File: config.mk
export PLATFORM = asap7
export DESIGN_NAME = hsv_core_commit
export DESIGN_NICKNAME = d
export VERILOG_FILES = /design/src/rtl/hsv_core_commit.sv
export SDC_FILE = /design/constraint.sdc
export NUM_CORES = 1
export LEC_CHECK = 0
export BUFFER_PORTS_ARGS = -buffer_cell BUFx2_ASAP7_75t_R
export CAP_MARGIN = 20
export CORE_MARGIN = 0.5
export CORE_UTILIZATION = 47
export CORNER = TC
export DETAILED_ROUTE_END_ITERATION = 6
export GPL_TIMING_DRIVEN = 1
export MAX_ROUTING_LAYER = M5
export PLACE_DENSITY = 0.8
export SLEW_MARGIN = 40
export SYNTH_ARGS = -nofsm -noshare
export SYNTH_HDL_FRONTEND = slang
export SYNTH_SLANG_ARGS = --single-unit
File: constraint.sdc
# times in ps, capacitances in fF
create_clock -name clk_core -period 395 [get_ports clk_core]
set_input_delay 19.75 -clock clk_core [delete_from_list [all_inputs] [get_ports clk_core]]
set_output_delay 19.75 -clock clk_core [all_outputs]
set_load 1 [all_outputs]
File: src/rtl/hsv_core_commit.sv
// In-order commit stage: picks the result whose tag matches the expected issue order,
// writes it back, traps on exceptions and drains on flush. Optional macro: HSV_COMMIT_RETIRE_CNT_EN.
module hsv_core_commit #(
  parameter int TAG_W  = 3,
  parameter int NUM_PU = 4
) (
  input  logic                          clk_core,
  input  logic                          rst_core_n,
  input  logic                          flush_req,
  output logic                          flush_ack,
  input  logic [NUM_PU-1:0]             pu_valid_i,
  output logic [NUM_PU-1:0]             pu_ready_o,
  input  logic [NUM_PU-1:0][TAG_W-1:0]  pu_tag,
  input  logic [NUM_PU-1:0][4:0]        pu_rd,
  input  logic [NUM_PU-1:0]             pu_wr,
  input  logic [NUM_PU-1:0][31:0]       pu_value,
  input  logic [NUM_PU-1:0]             pu_exc,
  output logic                          rf_wr_en,
  output logic [4:0]                    rf_rd,
  output logic [31:0]                   rf_data,
  output logic                          trap_o,
  output logic [63:0]                   retired
);

  localparam int IDX_W = (NUM_PU > 1) ? $clog2(NUM_PU) : 1;

  typedef enum logic [1:0] {
    RUN   = 2'd0,
    HALT  = 2'd1,
    FLUSH = 2'd2
  } state_e;

  state_e            state_r;
  state_e            state_nxt_s;
  logic [TAG_W-1:0]  exp_tag_r;
  logic [NUM_PU-1:0] match_s;
  logic              found_s;
  logic [IDX_W-1:0]  sel_s;
  logic              accept_s;
  logic              sel_exc_s;
  logic              commit_s;

  // Tag match per channel; descending scan leaves the lowest matching index selected
  always_comb begin
    match_s = {NUM_PU{1'b0}};
    sel_s   = {IDX_W{1'b0}};
    for (int i = NUM_PU - 1; i >= 0; i--) begin
      match_s[i] = pu_valid_i[i] & (pu_tag[i] == exp_tag_r);
      sel_s      = match_s[i] ? i[IDX_W-1:0] : sel_s;
    end
    found_s   = |match_s;
    sel_exc_s = pu_exc[sel_s];
    commit_s  = accept_s & ~sel_exc_s;
  end

  // Next-state, handshake and flush acknowledge; a same-cycle flush cancels the accept
  always_comb begin
    state_nxt_s = state_r;
    pu_ready_o  = {NUM_PU{1'b0}};
    flush_ack   = 1'b0;
    accept_s    = 1'b0;
    case (state_r)
      RUN: begin
        pu_ready_o[sel_s] = found_s;
        accept_s          = found_s & ~flush_req;
        if (flush_req) begin
          state_nxt_s = FLUSH;
        end else if (accept_s && sel_exc_s) begin
          state_nxt_s = HALT;
        end else begin
          state_nxt_s = RUN;
        end
      end
      HALT: begin
        if (flush_req) begin
          state_nxt_s = FLUSH;
        end else begin
          state_nxt_s = HALT;
        end
      end
      FLUSH: begin
        pu_ready_o = {NUM_PU{1'b1}};
        flush_ack  = flush_req & ~(|pu_valid_i);
        if (flush_req) begin
          state_nxt_s = FLUSH;
        end else begin
          state_nxt_s = RUN;
        end
      end
      default: begin
        state_nxt_s = RUN;
      end
    endcase
  end

  // State register and expected-tag counter (cleared by any flush)
  always_ff @(posedge clk_core or negedge rst_core_n) begin
    if (!rst_core_n) begin
      state_r   <= RUN;
      exp_tag_r <= {TAG_W{1'b0}};
    end else begin
      state_r <= state_nxt_s;
      if (flush_req || (state_r == FLUSH)) begin
        exp_tag_r <= {TAG_W{1'b0}};
      end else if (accept_s) begin
        exp_tag_r <= exp_tag_r + {{(TAG_W-1){1'b0}}, 1'b1};
      end else begin
        exp_tag_r <= exp_tag_r;
      end
    end
  end

  // Registered write-back port and trap pulse
  always_ff @(posedge clk_core or negedge rst_core_n) begin
    if (!rst_core_n) begin
      rf_wr_en <= 1'b0;
      rf_rd    <= 5'd0;
      rf_data  <= 32'd0;
      trap_o   <= 1'b0;
    end else begin
      rf_wr_en <= commit_s & pu_wr[sel_s] & (pu_rd[sel_s] != 5'd0);
      trap_o   <= accept_s & sel_exc_s;
      if (commit_s) begin
        rf_rd   <= pu_rd[sel_s];
        rf_data <= pu_value[sel_s];
      end else begin
        rf_rd   <= rf_rd;
        rf_data <= rf_data;
      end
    end
  end

`ifdef HSV_COMMIT_RETIRE_CNT_EN
  logic [63:0] retired_r;

  // Retired-instruction counter; wraps naturally at 2^64
  always_ff @(posedge clk_core or negedge rst_core_n) begin
    if (!rst_core_n) begin
      retired_r <= 64'd0;
    end else if (commit_s) begin
      retired_r <= retired_r + 64'd1;
    end else begin
      retired_r <= retired_r;
    end
  end

  assign retired = retired_r;
`else
  assign retired = 64'd0;
`endif

endmodule

### Yosys cells after proc, flatten, opt, wreduce, memory -nomap -nowiden

Index checks and enable logic that the tools add are counted.

* register bits after elaboration: 44
* input bits: 175
* output and inout bits: 108
* word-level logic and storage cells: 61

* add/sub/neg operators: 1
* $lt $le $gt $ge: 2
* equal/unequal tests: 6
* muxes and demuxes: 24
* bitwise operators: 14
* reductions and logical operators: 8

Operators with widths (number)
* 32-bit binary-select mux with 2-bit select: 1
* 32-bit 2-to-1 mux: 1
* 2-bit 2-to-1 mux: 7
* 3-bit == test: 4
* 1-bit bitwise AND: 10
* 5-bit binary-select mux with 2-bit select: 1
* 4-bit case mux with 2 select lines: 1
* 4-bit OR reduction: 2
* 1-bit 2-to-1 mux: 6
* 3-bit 2-to-1 mux: 2
* 2-bit case mux with 3 select lines: 1
* 5-bit 2-to-1 mux: 1
* 5-bit nonzero test: 1
* 4-bit bitwise AND: 1
* 1-bit binary-select mux with 2-bit select: 2
* 3-bit by 1-bit adder with 3-bit output (second input constant): 1
* 2-bit by 3-bit less-than comparator with 1-bit output (second input constant): 1
* 1-bit inverter: 3
* 1-bit demux with 2-bit select: 1
* 2-bit by 1-bit == test with 1-bit output (second input constant): 1
* 2-bit == test (second input constant): 1
* 2-bit by 1-bit greater-or-equal comparator with 1-bit output (second input constant): 1
* 1-bit logical AND: 2
* 2-bit logical NOT: 1
* 2 further kinds: 2

### Logic depth before layout (Yosys ltp)

Gate-level depths: netlist (run 1).

* word-level depth: 12
* gate-level depth with buffers: 12
* mapped depth without buffers: 7

### Worst setup path after synthesis (run 1)

OpenSTA, ideal clock, no wires.

* kind: reg2reg
* start point: reg exp_tag_r[0]
* end point: reg rf_data[0]
* setup time: 18.8 ps
* arrival time: 355.8 ps
* required time: 376.2 ps
* slack: 20.4 ps
* stages on the path, launching flop included: 13
* path buffers: 5
* period minus slack after synthesis: 374.6 ps
* path through: DFFASRHQNx1 -> BUFx6f -> XNOR2x1 -> OR4x1 -> BUFx6f -> AO21x1 -> BUFx6f -> AND3x1 -> OR3x2 -> AOI21x1 -> BUFx3 -> BUFx6f -> OA21x2

* word-level cells in the longest chain between the ends: 10
* elaborated cells on any way between the ends: 21
* classes of those cells: eq/ne (4); mux (9); bitwise (7); reduce/logical (1)

RTL lines
* start: declaration: line 35 `logic [TAG_W-1:0] exp_tag_r;`
* start signal: assignment: line 100 `exp_tag_r <= {TAG_W{1'b0}};`
* start signal: assignment: line 104 `exp_tag_r <= {TAG_W{1'b0}};`
* start signal: assignment: line 106 `exp_tag_r <= exp_tag_r + {{(TAG_W-1){1'b0}}, 1'b1};`
* 3-bit == test: line 48 `match_s[i] = pu_valid_i[i] & (pu_tag[i] == exp_tag_r);`
* 1-bit bitwise AND: line 48
* 2-bit 2-to-1 mux (4 in a row): line 49 `sel_s = match_s[i] ? i[IDX_W-1:0] : sel_s;`
* 1-bit binary-select mux with 2-bit select: line 52 `sel_exc_s = pu_exc[sel_s];`
* 1-bit 2-to-1 mux (not written as such): line 52
* 1-bit inverter: line 53 `commit_s = accept_s & ~sel_exc_s;`
* 1-bit bitwise AND: line 53
* end signal: assignment: line 125 `rf_data <= pu_value[sel_s];`
* end signal: assignment: line 128 `rf_data <= rf_data;`
* end: declaration: line 20 `output logic [31:0] rf_data,`

Several ways; a longest one is shown, not always the timed one. The select of a mux whose other input is x is not followed.
A chain may end at the register's enable or synchronous reset.

### Final worst setup path (run 1)

* start point: reg exp_tag_r[0]
* end point: reg rf_data[10]

Same word-level chain as after synthesis.

==> results.md, run 1 <==
* Max Cap Violations at 0
* Total number of vias at 5,955
* Die Width at between 10 and 15 um
* Register area at 16.7 um^2
* Pwr dens at 7240 nW/um^2
* Mean Syn Cell Area at 0.119 um^2
* Starting DRT DRC Count at between 200 and 250
* Critical Path Stages at 10
* Measured slew at the worst slew-check pin at 62.1 ps
* Type of the worst min-delay path: input pin to async pin
* Synth cell types at 32
* Die H at between 10 and 15 um
* Fin Setup TNS at 0 ps
* Top delay family on crit path: simple AND/OR/NAND/NOR gates
* Largest net degree at the start of global routing at 42
* Clock-pin slew on the worst setup and hold paths at 26 ps
* Vias in the first global route at 5,928
* Worst reg2reg path depth at 10
* R2R Path End: rf_data[10]
* Worst Skew at 4.69 ps
* Startpoint Class: flip-flop
* Status: completed
* Final antenna-violating net count at 0
* CP cell instances: BUFx6f -> XOR2x2 -> AND4x2 -> BUFx4f -> OR4x1 -> NAND3x1 -> OR2x2 -> AOI21x1 -> BUFx6f -> OA21x2
* Most used cell, CP: BUFx6f
* Total design power at roughly 0.6 mW
* First-pass GRT wire length at 2.61 mm
* Final hold vios at 0
* CTS tree: built
* Flop2flop setup slack at 8 ps
* Critical path origin: exp_tag_r[0]
* Post-synthesis compound-gate area fraction at about a quarter
* Largest family of logic cells by synthesized area: compound AO/OA/AOI/OAI gates
* Xor/xnor cell area share of the yosys netlist at 5.06%
* Post-DR vias/cell at 6.73
* Worst Path Buf+Inv at 3
* Initial core utilization at a little under half
* Setup violators final at 0
* Crit end category: flip-flop
* Worst skew pair latency at 58 ps
* Worst slew margin at 80.6%
* Share of cells above drive strength 1 at between 50% and 60%
* Nets at roughly 970
* Area post-placement at 82.0 um^2
* Worst path required time at ~440 ps
* Layout fillers at between 700 and 800
* Die area at 163 um^2
* HPWL after detailed placement at 1.31 mm
* Core Util, Final at 61.8%
* Biggest cell delay along the critical path at approximately 64 ps
* DR pass1 iterations at 5
* Pre-CTS setup slack at -11.8 ps
* CTS Sinks at 44
* Port Buffers at between 200 and 250
* Fin crit share at 97.9%
* Gr ovfl total at 0
* RSZ-0062 raised after global routing: false
* Drt wl/cell at approximately 1.9 um
* Total GRT Usage at 15.9%
* H-tree depth at 2
* Final worst slack at 8.34 ps
* Post-route minimum period at approximately 390 ps
* Core Region at 136 um^2
* DRC viols at 0
* Post-synthesis adder-cell area fraction at 0%
* Critical path peak fanout at 29
* Site Rows at 43
* IO Pins at between 200 and 300
* CTS Buffer Depth at 2
* CTS buffer count at 5
* Worst setup path endpoint: rf_data[10]
* Synthesized instance count at about 550
* Cell type of the slowest stage on the worst timing path: DFFASRHQNx1
* Yosys warning count at 1
* Synthesis-to-layout area growth at 29.2%
* CTS Root Cell: BUFx4
* Achievable Freq at 2590 MHz
* Post-synthesis sequential area ratio at 25.6%
* R2R Path Start: exp_tag_r[0]
* Setup CP Type: flip-flop to flip-flop
* Footprint of the multi-input gates at 36.9 um^2
* Wirelength, routed at 1.66 mm
* Seq cells post-synth at 44
* Pleak at 64.3 nW
* Post-Synthesis Cell Area at between 60 and 70 um^2
* GP Congestion at 0.627
* Max-slew violations at 0
* Design Area, Final at 84.1 um^2
* Post-synthesis simple-gate area fraction at 25.5%
* Worst vdd ir at 2560 uV
* Crit path DAT at 427 ps
* Ant. Diodes at 0
## registers in the layout, indices dropped and copies added, names as in the netlist
signal,flops
rf_rd,5
rf_data,32
trap_o,1
state_r,2
exp_tag_r,3
rf_wr_en,1
## stage by stage
| stage | hold slack, ps | instances |
|---|---|---|
| 6_report | 8.38 | 885 |
| 5_1_grt | 7.33 | 885 |
| 4_1_cts | 0.905 | 884 |
| 3_5_place_dp | 23.2 | 869 |
| 3_3_place_gp | 50.9 | 867 |
| 2_1_floorplan | -1.41 | 651 |
## placed cells by master, fill, tap and decap left out, types with 4 or more instances in the layout
master | synthesis | layout
AO211x2 | 5 | 5
BUFx3 | 5 | 13
OA21x2 | 42 | 42
BUFx6f | 11 | 9
TIEHIx1 | 1 | 44
BUFx4f | 1 | 6
AND2x2 | 107 | 107
AO221x1 | 67 | 67
DFFASRHQNx1 | 44 | 44
BUFx4 | 0 | 5
NAND2x1 | 5 | 5
OR3x1 | 38 | 38
AND3x1 | 10 | 10
XNOR2x1 | 6 | 6
OR5x1 | 4 | 4
TIELOx1 | 1 | 64
AO21x1 | 4 | 4
INVx1 | 53 | 53
OR4x1 | 8 | 8
BUFx2 | 96 | 223
XOR2x2 | 14 | 14
OA211x2 | 5 | 5
## cell usage after synthesis (all sizes together)
cell type,n,area (um^2)
AO21,4,0.350
OR2,1,0.0875
OA211,5,0.583
AO221,67,9.77
OAI21,1,0.117
INV,53,2.32
AO33,1,0.146
OR4,8,0.816
TIEHI,1,0.0437
AOI211,1,0.175
BUF,113,9.16
NAND3,2,0.321
NOR3,1,0.160
AND2,107,9.36
OR5,4,0.467
NAND2,5,0.437
XOR2,14,2.25
OR3,40,3.53
AND3,10,0.875
AO211,5,1.17
AND4,4,0.408
XNOR2,6,1.05
AO32,1,0.117
AOI21,2,0.233
TIELO,1,0.0437
OA21,42,4.29
NOR2,2,0.175
DFFASRHQN,44,16.7
## worst register-to-register path: cells and delay by family (launching register included)
| kind | cells | stage delay, ps |
|---|---|---|
| and+or+nand+nor | 4 | 118 |
| xor gates and xnor gates | 1 | 37 |
| AOI/OAI and AO/OA | 2 | 60 |
| DFF | 1 | 64 |
| buffers and inverters | 3 | 90 |
## layout make-up
class                      count  share of cell area [%]
clock buffer                   8                    1.30
timing repair buffer         253                    23.6
inverter                      53                    2.76
multi-input combinational    333                    43.9
tap                           86                    2.98
sequential                    44                    19.8
tie                          108                    5.62
## per-layer routing
layer | share of wire [%] | routed length, um | track usage (%)
M2 | 31 | 512 | 25.6
M3 | 47 | 787 | 25.2
M6 | 0 | 0 | -
M7 | 0 | 0 | -
M4 | 14 | 225 | 3.38
M5 | 8.0 | 133 | 5.68
## report_power, final
group / internal (mW) / switching, mW
Combinational: 0.168 / 0.130
Clock: 0.0525 / 0.0432
Sequential: 0.200 / 0.0154
Total: 0.420 / 0.189
## cells by family after synthesis
group	count (synthesis)
simple gates	184
buf+inv	166
compound gates	129
flops	44
xor+xnor	20
other cells	2
## worst min-delay path by stage
| stage | start | endpoint | cells after the start |
|---|---|---|---|
| after CTS | flush_req | state_r[1] | 3 |
| after floorplan | rst_core_n | exp_tag_r[0] | 0 |
| after detailed placement | rst_core_n | rf_data[1] | 1 |
| after global placement | flush_req | state_r[1] | 2 |
| after global routing | rst_core_n | rf_data[2] | 4 |
| final | rst_core_n | rf_data[2] | 4 |
## timing repair
item | in CTS | in global routing
resized for setup | 0 | 8
setup buffers | 3 | 0
endpoints found under the hold margin | 46 | 1
hold buffers | 4 | 1
endpoints found under the setup margin | 41 | 38
(Power assumes the default switching activity.)
==> inputs of run 2 (changes only) <==
--- a/config.mk
+++ b/config.mk
@@ -5,15 +5,17 @@
 export SDC_FILE = /design/constraint.sdc
 export NUM_CORES = 1
 export LEC_CHECK = 0
+export ABC_AREA = 1
 export BUFFER_PORTS_ARGS = -buffer_cell BUFx2_ASAP7_75t_R
 export CAP_MARGIN = 20
+export CORE_ASPECT_RATIO = 0.5
 export CORE_MARGIN = 0.5
-export CORE_UTILIZATION = 47
+export CORE_UTILIZATION = 48
 export CORNER = TC
 export DETAILED_ROUTE_END_ITERATION = 6
 export GPL_TIMING_DRIVEN = 1
 export MAX_ROUTING_LAYER = M5
-export PLACE_DENSITY = 0.8
+export PLACE_DENSITY = 0.81
 export SLEW_MARGIN = 40
 export SYNTH_ARGS = -nofsm -noshare
 export SYNTH_HDL_FRONTEND = slang
==> results.md, run 2 <==
* GP Congestion at 0.611
* Synthesized instance count at between 500 and 600
* Flop2flop setup slack at 11 ps
* Sw power at 0.217 mW
* Critical path peak fanout at 33
* Area leader, netlist: DFFASRHQNx1
* Footprint of the multi-input gates at 38.8 um^2
* Die area at 163 um^2
* Core Region at ~130 um^2
* Worst Skew at 3.81 ps
* Setup bufs post-CTS at 0
* Measured slew at the worst slew-check pin at approximately 110 ps
* Wirelength, routed at 1.45 mm
* Dominant synthesized flop cell: DFFASRHQNx1
* Seq cells post-synth at between 40 and 50
* Total GRT Usage at between 10 and 15%
* Pleak at 61.0 nW
* Worst skew pair latency at approximately 58 ps
* Switching share of total power at 36.7%
* Worst vdd ir at 3840 uV
* Site Rows at 30
* Vias in the first global route at 5,756
* Part of the power in registers at 39.5%
* Post-Synthesis Cell Area at about 66 um^2
* Hold_sp: pu_value[77]
* Status: completed
* Biggest register: rf_data
* CTS Root Cell: BUFx4
* DR pass1 iterations at 2
* First-pass GRT wire length at ~2.4 mm
* Pwr dens at 6970 nW/um^2
* Most numerous cell in the Yosys netlist: OAI21x1
* Area share of the largest cell type after synthesis at between 20% and 30%
* Final hold vios at 0
* Most common cell after layout, fill and taps aside: BUFx2
* WHS Endpoint: rf_data[13]
* Mean Syn Cell Area at roughly 0.12 um^2
* Nets at 1,006
* Worst reg2reg path depth at 12
* Total number of vias at approximately 5.6k
* Core Util, Final at a little under two thirds
* CTS Sinks at 44
* DRC viols at 0
* IO Pins at 283
* Max reg flops at 32
* Most frequent cells in the layout: BUFx2 (230), OAI21x1 (114), NOR2x1 (81), NAND2x1 (69), TIELOx1 (64)
* Ant. Diodes at 0
* Combinational Power Share at 44.4%
* R2R Path Start: exp_tag_r[2]
* Port Buffers at 218
* Synth cell types at 26
* Largest net degree at the start of global routing at 40
* Die H at 9.29 um
* Top cells by area, synth: DFFASRHQNx1 (25%), OAI21x1 (20%), NOR2x1 (11%)
* Layout fillers at 779
* Clock-pin slew on the worst setup and hold paths at 26 ps
* Worst slew margin at 66.2%
* Startpoint Class: flip-flop
* HPWL after detailed placement at 1.21 mm
* Register area at 16.7 um^2
* CTS buffer count at 5
* R2R Path End: rf_data[1]
* Die Width at approximately 18 um
* Non-Filler Instances at 892
* Share of cells above drive strength 1 at 33.9%
* Inst Count DP at slightly below 900
* Achievable Freq at 2610 MHz
* Yosys warning count at 1
* Max Cap Violations at 0
* H-tree depth at 2
* Setup violators final at 0
* Setup CP Type: flip-flop to flip-flop
* Post-route minimum period at 384 ps
* Hold Crit Depth at 5
* Int Power at 0.375 mW
* Final antenna-violating net count at 0
* Fin crit share at 97.2%
* Gr ovfl total at 0
* Largest regs: rf_data: 32 flops, rf_rd: 5 flops, exp_tag_r: 3 flops
* Crit end category: flip-flop
* Clock power share at between 15 and 20%
* Type of the worst min-delay path: input pin to flip-flop
* Initial core utilization at 49.3%
* Post-synthesis sequential area ratio at approximately a quarter
* Drt wl/cell at 1.63 um
* Starting DRT DRC Count at around 70
* Max-slew violations at 0
* CTS tree: built
* Post-DR vias/cell at 6.29
* Async SR Flop Fraction at 100%
* Fin Setup TNS at 0 ps
* List of most frequent post-synthesis cells: OAI21x1 (114), BUFx2 (81), NOR2x1 (81)
* Synthesis-to-layout area growth at 28.8%
* CTS Buffer Depth at 2
* Total design power at between 0.5 and 0.6 mW
* Crit path DAT at roughly 420 ps
* Worst path required time at 433 ps
==> run 2: stage by stage <==
| step | instance area (um^2) | hold slack (ps) | setup slack (ps) |
|---|---|---|---|
| floorplan | 70.7 | -1.41 | 2.16 |
| global placement | 82.6 | 47.7 | 23.4 |
| detailed placement | 83.0 | 28.9 | 15.8 |
| CTS | 84.9 | 0.0774 | 16.9 |
| global route | 85.0 | 0.0903 | -0.359 |
| finish | 85.0 | 0.0951 | 11.1 |
==> run 2: metal layers <==
layer / wire length (um) / global-route usage, % / up-vias
M5: 137 / 5.68 / 0
M3: 699 / 22.3 / 425
M1: - / - / 2175
M7: 0 / - / -
M4: 135 / 3.09 / 189
M6: 0 / - / 0
M2: 478 / 22.3 / 2823
==> run 2: worst max-delay path, cell delays in order (launching register included) <==
cell         delay, ps
DFFASRHQNx1         74
BUFx3               33
XNOR2x1             26
NOR2x1              15
NAND2x1             25
NAND2x1             20
AND2x2              28
AOI21x1             14
NAND2x1             16
AOI21x1             24
BUFx6f              40
NAND2x1             20
OAI21x1             11
==> run 2: layout make-up <==
type	instances	area share [%]
Multi-Input combinational cell	359	45.6
Timing Repair Buffer	248	22.5
Sequential cell	44	19.6
Tie cell	108	5.56
Inverter	65	3.40
Tap cell	60	2.06
Clock buffer	8	1.29
==> run 2: cell families (layout without fill, tap and decap cells) <==
kind of cell | count (synthesis) | count (layout) | share of synthesized area, %
buffers and inverters | 163 | 321 | 15.9
flip-flops | 44 | 44 | 25.3
other | 2 | 108 | 0.133
XOR/XNOR | 13 | 13 | 3.18
AND/OR/NAND/NOR | 173 | 173 | 23.9
AO/OA/AOI/OAI | 173 | 173 | 31.6
==> run 2: power by group through the flow <==
stage	Clock (mW)	Combinational, mW	Sequential, mW
2_1_floorplan	0	0.162	0.233
3_5_place_dp	0	0.261	0.239
3_3_place_gp	0	0.258	0.237
6_report	0.0957	0.263	0.234
4_1_cts	0.0964	0.264	0.235
5_1_grt	0.100	0.278	0.238
==> run 2: worst max-delay path by stage <==
stage	cells after the start	slack (ps)	endpoint	from
after floorplan	14	2	rf_data[10]	exp_tag_r[0]
after global placement	12	23	rf_wr_en	exp_tag_r[2]
after detailed placement	11	16	rf_wr_en	exp_tag_r[1]
after CTS	11	17	rf_wr_en	exp_tag_r[1]
after global routing	12	-0.4	rf_data[6]	exp_tag_r[2]
final	12	11	rf_data[1]	exp_tag_r[2]
==> run 2: repair_timing <==
action / CTS / global route
gates resized for setup: 0 / 2
endpoints found under the setup margin: 0 / 3
hold buffers: 11 / 1
hold endpoints to repair: 21 / 1
==> inputs of run 3 (changes only) <==
--- a/config.mk
+++ b/config.mk
@@ -10,12 +10,12 @@
 export CAP_MARGIN = 20
 export CORE_ASPECT_RATIO = 0.5
 export CORE_MARGIN = 0.5
-export CORE_UTILIZATION = 48
+export CORE_UTILIZATION = 25
 export CORNER = TC
 export DETAILED_ROUTE_END_ITERATION = 6
 export GPL_TIMING_DRIVEN = 1
 export MAX_ROUTING_LAYER = M5
-export PLACE_DENSITY = 0.81
+export PLACE_DENSITY = 0.47
 export SLEW_MARGIN = 40
 export SYNTH_ARGS = -nofsm -noshare
 export SYNTH_HDL_FRONTEND = slang
==> results.md, run 3 (synthesis gave the netlist of run 2 again) <==
* Most frequent cells in the layout: BUFx2 (222), OAI21x1 (114), NOR2x1 (80), TIELOx1 (64), INVx1 (63)
* Ant. Diodes at 0
* Sw power at 0.222 mW
* Biggest cell delay along the critical path at between 70 and 80 ps
* Share of cells above drive strength 1 at 35.3%
* CTS tree: built
* CP cell instances: BUFx3 -> XNOR2x2 -> NOR2x1 -> NAND2x1 -> OAI21x1 -> NAND2x2 -> BUFx24 -> AND2x4 -> OAI21x1 -> NAND2x1 -> NOR2x1 -> AOI21x1
* Total GRT Usage at 8.89%
* Design Area, Final at ~87 um^2
* Worst Skew at 2.97 ps
* Nets at 1,005
* Wirelength, routed at 1.69 mm
* Largest net degree at the start of global routing at 67
* Post-DR vias/cell at 6.09
* Total design power at approximately 0.60 mW
* Type of the worst min-delay path: input pin to flip-flop
* Part of the power in registers at about two fifths
* Top delay family on crit path: simple AND/OR/NAND/NOR gates
* Pre-CTS setup slack at around 12 ps
* Post-route minimum period at 411 ps
* Worst skew pair latency at approximately 50 ps
* Max-slew violations at 0
* Setup CP Type: flip-flop to flip-flop
* Site Rows at between 40 and 50
* CTS Root Cell: BUFx8
* CTS Buffer Depth at 2
* Port Buffers at 218
* Worst path required time at 427 ps
* Combinational Power Share at roughly 44%
* Crit path DAT at 442 ps
* Failing checks: setup timing
* Total number of vias at about 5.6k
* Final antenna-violating net count at 0
* Int Power at 0.381 mW
* Final hold vios at 0
* Setup violators final at 12
* Measured slew at the worst slew-check pin at 188 ps
* Critical path peak fanout at 66
* Crit end category: flip-flop
* CTS Sinks at 44
* Worst slew margin at between 40% and 50%
* Worst vdd ir at around 2000 uV
* Max Cap Violations at 0
* Biggest register: rf_data
* Synthesis-to-layout area growth at 31.4%
* Startpoint Class: flip-flop
* Final worst slack at -15.6 ps
* Max reg flops at 32
* Hold_ws at around 9.3 ps
* Starting DRT DRC Count at approximately 50
* DRC viols at 0
* Pwr dens at 6950 nW/um^2
* CTS buffer count at 5
* Initial core utilization at 25.4%
* Vias in the first global route at 5,819
* Most common cell after layout, fill and taps aside: BUFx2
* Cell type of the slowest stage on the worst timing path: DFFASRHQNx1
* Switching share of total power at between 30% and 40%
* Die Width at 24.0 um
* Core Region at 260 um^2
* GP Congestion at 0.577
* Worst Path Buf+Inv at 2
* IO Pins at ~280
* Largest regs: rf_data: 32 flops, rf_rd: 5 flops, exp_tag_r: 3 flops
* First-pass GRT wire length at 2.63 mm
* RSZ-0062 raised after global routing: true
* Die H at 12.5 um
* Die area at roughly 300 um^2
* H-tree depth at 2
* Achievable Freq at between 2000 and 2500 MHz
* DR pass1 iterations at 4
* Area post-placement at about 84 um^2
* Gr ovfl total at 0
* Pleak at about 64 nW
* Drt wl/cell at around 1.9 um
* Fin crit share at 104%
* HPWL after detailed placement at around 1.4 mm
* Clock power share at 16.7%
* Status: finished with violations
* Clock-pin slew on the worst setup and hold paths at 17 ps
## run 3: cell count changes in the layout (fill, tap and decap cells not counted), moves of 3 or more
cell     before  now
NAND2x2       1   13
BUFx8         1    5
BUFx10        5    2
BUFx3         8   18
NAND2x1      69   57
BUFx2       230  222
BUFx4         5    1
BUFx6f        7    4
## run 3: final timing paths
kind                            slack, ps         start           end  cells after the start
worst max-delay path                  -16  exp_tag_r[1]      rf_wr_en                     12
worst min-delay path                    9  pu_value[73]    rf_data[9]                      5
worst max register to register        -16  exp_tag_r[1]      rf_wr_en                     12
worst min register to register         56   rf_data[23]   rf_data[23]                      1
max in group asynchronous             315    rst_core_n  exp_tag_r[2]                      4
min in group asynchronous              12    rst_core_n  exp_tag_r[1]                      3
## run 3: power by group through the flow
stage          clock (mW)  combinational [mW]  sequential (mW)
5_1_grt             0.109               0.286            0.239
4_1_cts             0.104               0.268            0.236
3_5_place_dp            0               0.267            0.239
2_1_floorplan           0               0.162            0.233
3_3_place_gp            0               0.266            0.239
6_report            0.101               0.268            0.235
## run 3: repair_timing
action	in CTS	in global routing
setup buffers	0	7
hold buffers	3	1
resized for setup	0	17
hold endpoints to repair	45	1
endpoints found under the setup margin	0	18
## run 3: cell type report
type                            count  area, um^2
Fill cell                        1379         173
Multi-Input combinational cell    359        39.6
Timing Repair Buffer              247        19.2
Sequential cell                    44        16.7
Tie cell                          108        4.72
Inverter                           65        2.89
Tap cell                           84        2.45
Clock buffer                        7        1.15
## run 3: stage by stage
stage / TNS, ps / std cells / utilization, %
2_1_floorplan: 0 / 674 / -
3_3_place_gp: 0 / 895 / 32.2
3_5_place_dp: 0 / 895 / 32.2
4_1_cts: 0 / 905 / 32.7
5_1_grt: -245 / 914 / 33.4
6_report: -99.3 / 914 / 33.4
## run 3: per-layer routing
layer	up-vias	track usage, %	wire length (um)
M7	-	-	0
M6	0	-	0
M5	0	3.54	175
M4	248	2.30	98
M3	348	14.8	836
M2	2800	12.8	582
M1	2172	-	-
## run 3: worst reg2reg max path: cells and delay by family, from the launching register on
kind | cells | stage delay, ps
XOR/XNOR | 1 | 32
AO/OA/AOI/OAI | 3 | 41
AND/OR/NAND/NOR | 6 | 180
buffers and inverters | 2 | 65
flip-flops | 1 | 73
